===== config.mk =====
export PLATFORM = ihp-sg13g2
export DESIGN_NAME = id_ex_stage
export DESIGN_NICKNAME = d
export VERILOG_FILES = /design/src/rtl/id_ex_stage.sv
export SDC_FILE = /design/constraint.sdc
export NUM_CORES = 1
export LEC_CHECK = 0
export BUFFER_PORTS_ARGS = -buffer_cell sg13g2_buf_2
export CORE_MARGIN = 35
export CORE_UTILIZATION = 45
export CTS_CLUSTER_DIAMETER = 80
export CTS_CLUSTER_SIZE = 7
export DETAILED_ROUTE_END_ITERATION = 12
export PLACE_DENSITY = 0.77
export SLEW_MARGIN = 10
export SYNTH_ARGS = -nofsm -noshare
export SYNTH_HDL_FRONTEND = slang
export SYNTH_SLANG_ARGS = --single-unit
export TNS_END_PERCENT = 50

===== constraint.sdc =====
create_clock -name clk -period 1.6 [get_ports clk]
set_input_delay 0.16 -clock clk [delete_from_list [all_inputs] [get_ports clk]]
set_output_delay 0.16 -clock clk [all_outputs]
set_load 0.03 [all_outputs]

===== src/rtl/id_ex_stage.sv =====
// ============================================================================
// id_ex_stage : ID/EX pipeline register with load-use hazard detection
// Rev 1.0
// ============================================================================
`default_nettype none

module id_ex_stage #(
  parameter int DATA_W = 32,
  parameter int RA_W   = 5,
  parameter int CNT_W  = 16
) (
  input  logic              clk,
  input  logic              rst_n,
  input  logic              id_valid,
  input  logic [DATA_W-1:0] id_pc4,
  input  logic [DATA_W-1:0] id_rd1,
  input  logic [DATA_W-1:0] id_rd2,
  input  logic [DATA_W-1:0] id_imm,
  input  logic [RA_W-1:0]   id_rs,
  input  logic [RA_W-1:0]   id_rt,
  input  logic [RA_W-1:0]   id_rd,
  input  logic              id_reg_write,
  input  logic              id_mem_read,
  input  logic              id_mem_write,
  input  logic              id_mem_to_reg,
  input  logic              id_alu_src,
  input  logic              id_reg_dst,
  input  logic              id_branch,
  input  logic [1:0]        id_alu_op,
  input  logic              flush,
  output logic              ex_valid,
  output logic [DATA_W-1:0] ex_pc4,
  output logic [DATA_W-1:0] ex_rd1,
  output logic [DATA_W-1:0] ex_rd2,
  output logic [DATA_W-1:0] ex_imm,
  output logic [RA_W-1:0]   ex_rs,
  output logic [RA_W-1:0]   ex_rt,
  output logic [RA_W-1:0]   ex_dest,
  output logic              ex_reg_write,
  output logic              ex_mem_read,
  output logic              ex_mem_write,
  output logic              ex_mem_to_reg,
  output logic              ex_alu_src,
  output logic              ex_reg_dst,
  output logic              ex_branch,
  output logic [1:0]        ex_alu_op,
  output logic              hazard_stall,
  output logic [CNT_W-1:0]  stall_cnt
);

  logic uses_rt;
  logic load_use;
  logic bubble;

  // Stores and branches read rt as a source; so do R-types (alu_src=0).
  assign uses_rt  = id_mem_write | ~id_alu_src | id_branch;
  assign load_use = ex_valid & ex_mem_read & (ex_rt != '0) & id_valid &
                    ((ex_rt == id_rs) | (uses_rt & (ex_rt == id_rt)));
  assign hazard_stall = load_use & ~flush;
  assign bubble       = flush | hazard_stall;

  always_ff @(posedge clk) begin
    if (!rst_n) begin
      ex_valid      <= 1'b0;
      ex_pc4        <= '0;
      ex_rd1        <= '0;
      ex_rd2        <= '0;
      ex_imm        <= '0;
      ex_rs         <= '0;
      ex_rt         <= '0;
      ex_dest       <= '0;
      ex_reg_write  <= 1'b0;
      ex_mem_read   <= 1'b0;
      ex_mem_write  <= 1'b0;
      ex_mem_to_reg <= 1'b0;
      ex_alu_src    <= 1'b0;
      ex_reg_dst    <= 1'b0;
      ex_branch     <= 1'b0;
      ex_alu_op     <= 2'b00;
      stall_cnt     <= '0;
    end else begin
      // Data and field registers load unconditionally; bubbles only gate control.
      ex_pc4  <= id_pc4;
      ex_rd1  <= id_rd1;
      ex_rd2  <= id_rd2;
      ex_imm  <= id_imm;
      ex_rs   <= id_rs;
      ex_rt   <= id_rt;
      ex_dest <= id_reg_dst ? id_rd : id_rt;
      if (bubble) begin
        ex_valid      <= 1'b0;
        ex_reg_write  <= 1'b0;
        ex_mem_read   <= 1'b0;
        ex_mem_write  <= 1'b0;
        ex_mem_to_reg <= 1'b0;
        ex_alu_src    <= 1'b0;
        ex_reg_dst    <= 1'b0;
        ex_branch     <= 1'b0;
        ex_alu_op     <= 2'b00;
      end else begin
        ex_valid      <= id_valid;
        ex_reg_write  <= id_reg_write  & id_valid;
        ex_mem_read   <= id_mem_read   & id_valid;
        ex_mem_write  <= id_mem_write  & id_valid;
        ex_mem_to_reg <= id_mem_to_reg & id_valid;
        ex_alu_src    <= id_alu_src    & id_valid;
        ex_reg_dst    <= id_reg_dst    & id_valid;
        ex_branch     <= id_branch     & id_valid;
        ex_alu_op     <= id_alu_op & {2{id_valid}};
      end
      if (hazard_stall && (stall_cnt != {CNT_W{1'b1}})) begin
        stall_cnt <= stall_cnt + 1'b1;
      end
    end
  end

endmodule

`default_nettype wire

# --- Word-level counts from Yosys, hierarchy flattened ---
# Cells that the tools add are included.
totals:
  in_bits: 156
  elab_cells: 46
  register_bits: 169
classes:
  eq_ne: 3
  n_bitwise: 21
  n_reduce_logical: 3
  add_sub_neg: 1
  mux: 1
ops:
  columns: ["cell", "n"]
  rows:
  - ["$add A16 B1 Y16 const B", 1]
  - ["$ne A16 B16 Y1 const B", 1]
  - ["$and A1 B1 Y1", 13]
  - ["$eq A5 B5 Y1", 2]
  - ["$mux W5", 1]
  - ["$reduce_bool A5 Y1", 1]
  - ["$or A1 B1 Y1", 4]
  - ["$not A1 Y1", 3]
  - ["$and A2 B2 Y2", 1]
  - ["$reduce_or A2 Y1", 1]
  - ["$logic_and A1 B1 Y1", 1]

# --- Depth between registers and ports, before layout ---
# Gate-level depths: netlist (run 1).
logic_depth:
  word_depth: 9
  mapped_depth: 7
  depth_no_buf: 5

# --- Worst setup path before layout (run 1) ---
# Ideal clock, no wire load.
synth_timing:
  path_kind: "register to register"
  from: "reg ex_rt[1]"
  to: "reg stall_cnt[5]"
  arrival_ns: 1.120
  n_path_buf: 2
  setup_ns: 0.122
  stages_incl_launch_ff: 8
  setup_slack_ns: 0.359
  cell_sequence: "dfrbpq_1 -> xor2_1 -> nor4_1 -> a22oi_1 -> buf_2 -> buf_4 -> nor3_1 -> mux2_1"
synth_between:
  elab_chain_len: 6
synth_lines:
  columns: ["item", "line_no", "rtl"]
  rows:
  - ["start, declared", "37", "output logic [RA_W-1:0] ex_rt,"]
  - ["start signal, assigned", "88", "ex_rt <= id_rt;"]
  - ["$eq A5 B5 Y1 or $reduce_bool A5 Y1 (tied branches)", "58, 57", null]
  - ["$and A1 B1 Y1, on equally long branches", "58, 57", null]
  - ["$or A1 B1 Y1 or $and A1 B1 Y1 (tied branches)", "58, 57", null]
  - ["$and A1 B1 Y1 *", "57", "assign load_use = ex_valid & ex_mem_read & (ex_rt != '0) & id_valid &"]
  - ["$and A1 B1 Y1 *", "59", "assign hazard_stall = load_use & ~flush;"]
  - ["$logic_and A1 B1 Y1 *", "111", "if (hazard_stall && (stall_cnt != {CNT_W{1'b1}})) begin"]
  - ["end signal, assigned", "112", "stall_cnt <= stall_cnt + 1'b1;"]
  - ["end, declared", "48", "output logic [CNT_W-1:0] stall_cnt"]
# Every way passes the cells marked *; elsewhere a longest branch is shown, timed or not.
# A chain may end at the register's enable or synchronous reset.

# --- Worst setup path after layout (run 1) ---
layout_timing:
  from: "reg ex_rt[2]"
  to: "out hazard_stall"
layout_between:
  elab_chain_len: 5
layout_lines:
  columns: ["item", "line_no", "rtl"]
  rows:
  - ["$eq A5 B5 Y1 or $reduce_bool A5 Y1 (tied branches)", "58, 57", null]
  - ["$and A1 B1 Y1, on equally long branches", "58, 57", null]
  - ["$or A1 B1 Y1 or $and A1 B1 Y1 (tied branches)", "58, 57", null]
  - ["$and A1 B1 Y1 *", "57", null]
  - ["$and A1 B1 Y1 *", "59", null]
  - ["end, declared", "47", "output logic hazard_stall,"]
# Marks and branches as above.

==> impl_metrics.py, run 1 <==
metrics = {
    "sta": {
        "setup-tns-final_ns": 0,
        "setup_viol": 0,
        "timing.fmax_mhz": 672.2,
        "setup_slack_ns": 0.1124,
        "tightestPinTransition_ns": 0.2471,
        "timing_max_transition_violations_final": 0,
        "post-route-period-util_pct": 92.98,
        "min_period_ns": 1.488,
        "final_hold_violation_count": 0,
        "fanout_violations": 1,
        "final.setup_skew_ns": 0.005750,
        "grt_setup_unrepaired": "false",
        "worst_hold_slack_after_final_layout_ns": 0.02936,
        "timing.max_slew.rel_slack_pct": 90.15,
    },
    "route": {
        "postRouteWirelength_um": 44020,
        "vias_per_inst": 5.151,
        "postRouteAntennaNets": 0,
        "firstDrtPassIters": 5,
        "post-route-drc-count": 0,
        "post_drt_wl_per_cell_um": 36.71,
        "drt_first_iter_violations": 343,
        "num_vias": 6176,
    },
    "setup_path": {
        "crit-reg2reg-capture": "stall_cnt[4]",
        "critical_path.startpoint_type": "register",
        "critPathBufInv": 2,
        "cp_top_family": "simple AND/OR/NAND/NOR gates",
        "crit_path_end_kind": "output port",
        "worstRegToRegCells": 9,
        "category_of_the_most_critical_setup_path": "reg2out",
        "r2r_slack_ns": 0.16,
        "cell_type_of_the_slowest_stage_on_the_worst_timing_path": "sg13g2_dfrbpq_1",
        "crit_chain": "xor2_1 -> nor4_1 -> a22oi_1 -> buf_4 -> nor2_1 -> buf_2",
        "cp_data_arrival_time_ns": 1.33,
        "worst_r2r_startpoint": "ex_rt[2]",
        "max_stage_delay_ns": 0.22,
        "critical_path_peak_fanout": 8,
        "critPathRequiredTime_ns": 1.44,
    },
    "yosys": {
        "synth_seq_cells": 169,
        "netlist_instances": 478,
        "synth.area.top_cells": "sg13g2_dfrbpq_1 (74%), sg13g2_and2_1 (12%), sg13g2_nor2_1 (1.4%)",
        "post_synth.cell_area_avg_sq_um": 23.37,
        "ys.warnings.count": 1,
        "synth_area_sq_um": 11170,
        "synth.top_cell.area_share_pct": 74.11,
        "synth_top_cell_by_area": "sg13g2_dfrbpq_1",
        "synth-seq-area-share_pct": 74.11,
        "count_of_unique_library_cells_instantiated_by_yosys": 29,
        "ys_dominant_reg_cell": "sg13g2_dfrbpq_1",
    },
    "layout": {
        "insertedDiodeCount": 0,
        "drive_gt1_share_pct": 32.03,
        "final_nets": 1348,
        "area_growth_syn_to_layout_pct": 74.81,
        "finalCoreUtilization_pct": 82.04,
        "layoutNonFillerInstCount": 1199,
        "fillCellCount": 701,
    },
    "run_status": {
        "violations": "fanout limit",
        "status": "finished with violations",
    },
    "global_route": {
        "grt_max_degree": 17,
        "globalRouteOverflowTotal": 0,
        "first_global_vias": 6330,
        "track_usage_pct": 10.95,
        "use_metal2_pct": 27.57,
        "grt.metal3_usage_pct": 17.11,
        "antenna_violations_before_repair": 0,
        "grtUsagemetal4_pct": 0.2250,
        "top_usage_layer": "Metal2",
        "grt_pass1_wl_um": 59770,
    },
    "place": {
        "post-place-cells": 982,
        "dpl_worst_slack_ns": 0.1666,
        "place_congestion": 0.6303,
        "post-dp-hpwl_um": 27970,
        "portbufs": 325,
    },
    "clock_tree": {
        "path_clk_slew_ns": 0.03,
        "clk_latency_ns": 0.37,
        "cts_repair_resize_count": 0,
        "cts.htree.levels": 5,
        "ctsRootBufferMaster": "sg13g2_buf_8",
        "maximum_root_to_sink_buffer_count": 3,
        "cts_inserted_buffers": 49,
        "tritoncts_clock_tree": "built",
        "clock-sinks": 169,
    },
    "power": {
        "leakage_uw": 0.4939,
        "netSwitchingPower_uw": 2031,
        "peak_vdd_ir_v": 0.007421,
        "internal_power_uw": 9368,
        "power_density_nw_per_um2": 583.7,
        "portion_of_total_power_attributed_to_the_clock_network_pct": 38.9,
        "seqPwrFrac_pct": 52.2,
        "power.share.switching_pct": 17.81,
        "power.share.combinational_pct": 8.9,
    },
    "die": {
        "core.rowCount": 40,
        "core_area_sq_um": 23800,
        "tap_cells": 0,
        "die-area_sq_um": 51780,
        "die_width_um": 227.6,
        "floorplan.initialDensity_pct": 46.93,
        "top_level_ports": 326,
        "die-height_um": 227.6,
    },
    "hold_path": {
        "hold_start": "id_reg_dst",
        "hold_end": "ex_dest[1]",
        "worstHoldPathType": "in2reg",
        "timing.hold.worst_path_depth": 3,
    },
    "run": {
        "maxCapViolations": 0,
    },
}
Yosys cell counts, types with 2 or more instances:
cell,instances
sg13g2_a21oi_1,16
sg13g2_and2_1,146
sg13g2_and3_1,2
sg13g2_buf_1,19
sg13g2_buf_2,2
sg13g2_dfrbpq_1,169
sg13g2_inv_1,16
sg13g2_mux2_1,8
sg13g2_nand2_1,15
sg13g2_nand3_1,5
sg13g2_nand4_1,11
sg13g2_nor2_1,22
sg13g2_nor3_1,5
sg13g2_nor3_2,2
sg13g2_nor4_1,5
sg13g2_o21ai_1,8
sg13g2_or3_1,6
sg13g2_xor2_1,10
worst register-to-register path, stage delays in order (launching register included):
cell	delay (ns)
sg13g2_dfrbpq_1	0.22
sg13g2_xor2_1	0.12
sg13g2_nor4_1	0.17
sg13g2_a22oi_1	0.11
sg13g2_buf_4	0.11
sg13g2_buf_1	0.07
sg13g2_buf_2	0.10
sg13g2_buf_1	0.13
sg13g2_or3_1	0.17
sg13g2_a21oi_1	0.09
power by group through the flow:
| stage | Sequential (uW) | Combinational, uW | Clock [uW] |
|---|---|---|---|
| floorplan | 6150 | 170 | 0 |
| detailed placement | 5980 | 700 | 0 |
| CTS | 5940 | 951 | 4390 |
| global placement | 5970 | 693 | 0 |
| global route | 5950 | 1070 | 4650 |
| finish | 5950 | 1020 | 4440 |
worst max path at each step:
stage	end	from	cells after the start
after floorplan	stall_cnt[5]	ex_rt[1]	7
after global placement	stall_cnt[1]	id_rt[1]	8
after CTS	hazard_stall	ex_rt[1]	5
after detailed placement	stall_cnt[2]	id_rt[1]	8
after global routing	hazard_stall	ex_rt[2]	5
final	hazard_stall	ex_rt[2]	6
placed cells by master, fill, tap and decap left out, drive strengths merged:
master,count
a21o,1
a21oi,16
a22oi,1
and2,146
and3,2
and4,1
buf,411
dfrbpq,169
dlygate4sd3,156
inv,25
mux2,8
nand2,15
nand2b,1
nand3,5
nand4,11
nor2,22
nor2b,2
nor3,7
nor4,5
o21ai,8
or3,7
or4,1
tiehi,169
xor2,10
metal layers:
layer   up-vias  wire length, um
Metal1     2934                -
Metal2     3031            22870
Metal3      205            19590
Metal4        6             1540
Metal5        -               20
stage by stage:
stage	total power (uW)	instance area, sq um
after detailed placement	6679	15400
final	11400	19530
after floorplan	6324	12390
after global placement	6666	15400
after global routing	11680	19530
after CTS	11280	19500
area by class of cell:
type | instances | area [sq um] | share of cell area (%)
Clock buffer | 49 | 1504 | 7.702
Clock inverter | 9 | 48.99 | 0.2509
Inverter | 16 | 87.09 | 0.4460
Multi-Input combinational cell | 269 | 2604 | 13.33
Sequential cell | 169 | 8279 | 42.40
Tie cell | 169 | 1227 | 6.281
Timing Repair Buffer | 518 | 5779 | 29.59
cell families after synthesis:
| family | Yosys count | synth area share, % |
|---|---|---|
| and+or+nand+nor | 225 | 18.55 |
| DFF | 169 | 74.11 |
| buffers and inverters | 39 | 2.517 |
| xor gates and xnor gates | 10 | 1.299 |
| AOI/OAI and AO/OA | 26 | 2.160 |
| other | 1 | 0.06497 |
| muxes | 8 | 1.299 |
repair_timing:
item | CTS | global route
setup endpoints to repair | 0 | 1
endpoints found under the hold margin | 151 | 0
setup buffers | 0 | 3
hold buffers | 156 | 0
Power figures use the tool's default switching activity.
==> run 2, diff against run 1 <==
--- a/config.mk
+++ b/config.mk
@@ -9,3 +9,3 @@
 export CORE_MARGIN = 35
-export CORE_UTILIZATION = 45
+export CORE_UTILIZATION = 47
 export CTS_CLUSTER_DIAMETER = 80
@@ -13,3 +13,3 @@
 export DETAILED_ROUTE_END_ITERATION = 12
-export PLACE_DENSITY = 0.77
+export PLACE_DENSITY = 0.8
 export SLEW_MARGIN = 10
--- a/constraint.sdc
+++ b/constraint.sdc
@@ -3,2 +3,2 @@
 set_output_delay 0.16 -clock clk [all_outputs]
-set_load 0.03 [all_outputs]
+set_load 0.05 [all_outputs]
==> impl_metrics.py, run 2 (synthesized netlist as in run 1, its figures left out) <==
metrics = {
    "place": {
        "portbufs": 325,
        "post-place-cells": 986,
        "post-dp-hpwl_um": 28040,
        "dpl_worst_slack_ns": 0.1438,
        "place_congestion": 0.6275,
    },
    "setup_path": {
        "worst_r2r_startpoint": "ex_rt[2]",
        "critPathRequiredTime_ns": 1.44,
        "cp_top_family": "buffers and inverters",
        "crit_path_end_kind": "output port",
        "crit-reg2reg-capture": "stall_cnt[14]",
        "critical_path_peak_fanout": 7,
        "crit_chain": "dlygate4sd3_1 -> buf_2 -> xor2_1 -> nor4_2 -> a22oi_1 -> buf_2 -> nor2_2 -> buf_8",
        "category_of_the_most_critical_setup_path": "in2out",
        "critical_path.startpoint_type": "input port",
        "timing.critical_path.mode_cell": "sg13g2_buf_2",
        "cell_type_of_the_slowest_stage_on_the_worst_timing_path": "sg13g2_dlygate4sd3_1",
        "worstRegToRegCells": 8,
        "critPathBufInv": 4,
        "cp_data_arrival_time_ns": 1.36,
        "max_stage_delay_ns": 0.40,
        "r2r_slack_ns": 0.12,
    },
    "route": {
        "num_vias": 6425,
        "drt_first_iter_violations": 448,
        "vias_per_inst": 5.323,
        "post_drt_wl_per_cell_um": 38.62,
        "firstDrtPassIters": 4,
        "postRouteAntennaNets": 0,
        "post-route-drc-count": 0,
        "postRouteWirelength_um": 46610,
    },
    "sta": {
        "fanout_violations": 1,
        "timing.max_slew.rel_slack_pct": 89.44,
        "tightestPinTransition_ns": 0.2648,
        "timing_max_transition_violations_final": 0,
        "final.setup_skew_ns": 0.006884,
        "final_hold_violation_count": 0,
        "setup_viol": 0,
        "worst_hold_slack_after_final_layout_ns": 0.03443,
        "min_period_ns": 1.519,
        "setup_slack_ns": 0.08093,
        "timing.fmax_mhz": 658.3,
        "post-route-period-util_pct": 94.94,
    },
    "global_route": {
        "grt_pass1_wl_um": 62830,
        "first_global_vias": 6327,
        "globalRouteOverflowTotal": 0,
        "track_usage_pct": 11.76,
        "antenna_violations_before_repair": 0,
        "grt_max_degree": 17,
    },
    "layout": {
        "most-common-layout-cells": "sg13g2_buf_2 (328), sg13g2_dfrbpq_1 (169), sg13g2_tiehi (169)",
        "insertedDiodeCount": 0,
        "layoutNonFillerInstCount": 1207,
        "drive_gt1_share_pct": 31.90,
        "finalCoreUtilization_pct": 84.21,
        "final_nets": 1356,
        "area_growth_syn_to_layout_pct": 75.61,
        "layout.cells.most_common": "sg13g2_buf_2",
    },
    "run": {
        "maxCapViolations": 0,
    },
    "clock_tree": {
        "clk_latency_ns": 0.37,
        "path_clk_slew_ns": 0.03,
        "cts.htree.levels": 5,
        "maximum_root_to_sink_buffer_count": 3,
        "cts_inserted_buffers": 49,
        "ctsRootBufferMaster": "sg13g2_buf_8",
        "tritoncts_clock_tree": "built",
        "clock-sinks": 169,
    },
    "die": {
        "core.rowCount": 40,
        "core_area_sq_um": 23300,
        "die-height_um": 224.2,
        "tap_cells": 0,
        "floorplan.initialDensity_pct": 47.95,
        "top_level_ports": 326,
        "die-area_sq_um": 50250,
        "die_width_um": 224.2,
    },
    "power": {
        "peak_vdd_ir_v": 0.006946,
        "leakage_uw": 0.4584,
        "power_density_nw_per_um2": 590.4,
        "design_power_total_uw": 11580,
    },
    "run_status": {
        "status": "finished with violations",
        "violations": "fanout limit",
    },
    "hold_path": {
        "hold_start": "id_reg_dst",
        "timing.hold.worst_path_depth": 3,
        "hold_end": "ex_dest[4]",
        "worstHoldPathType": "in2reg",
    },
}
## run 2: report_power, final
| part | switching [uW] | internal [uW] |
|---|---|---|
| Sequential | 49.9 | 5900 |
| Combinational | 683 | 489 |
| Clock | 1480 | 2980 |
## run 2: cell type report
type | count | area [sq um]
Clock buffer | 49 | 1504
Clock inverter | 9 | 48.99
Fill cell | 660 | 3680
Inverter | 16 | 87.09
Multi-Input combinational cell | 269 | 2618
Sequential cell | 169 | 8279
Tie cell | 169 | 1227
Timing Repair Buffer | 526 | 5853
## run 2: stage by stage
| stage | cell area, sq um | TNS, ns |
|---|---|---|
| after floorplan | 12390 | 0 |
| after global placement | 15430 | 0 |
| after detailed placement | 15430 | 0 |
| after CTS | 19560 | 0 |
| after global routing | 19620 | -0.005501 |
| final | 19620 | 0 |
## run 2: tightest hold or removal path, delay by kind of cell
kind,cells,cell delay [ns]
AOI/OAI and AO/OA,1,0.07
and+or+nand+nor,1,0.04
buffers and inverters,1,0.09
## run 2: metal layers
layer   share of wire, %  GRT usage (%)  wire length (um)  vias to the layer above
Metal1                 -              -                 -                     2954
Metal2                53          30.60             24890                     3159
Metal3                42          17.47             19380                      310
Metal4               5.0         0.3892              2335                        2
Metal5             0.030              0                14                        -
## run 2: what timing repair did
item,4_1_cts,5_1_grt
pin swaps,1,2
hold buffers,157,0
hold endpoints to repair,151,0
setup buffers,1,5
cloned,0,0
resized for setup,1,4
setup endpoints to repair,1,2
## run 2: worst max-delay path by stage
stage | from | endpoint | depth (start not counted)
floorplan | ex_rt[1] | hazard_stall | 6
global placement | id_rt[1] | stall_cnt[12] | 7
CTS | id_rt[1] | hazard_stall | 8
detailed placement | id_rt[2] | stall_cnt[12] | 7
finish | id_rt[4] | hazard_stall | 8
global route | ex_rt[2] | hazard_stall | 6
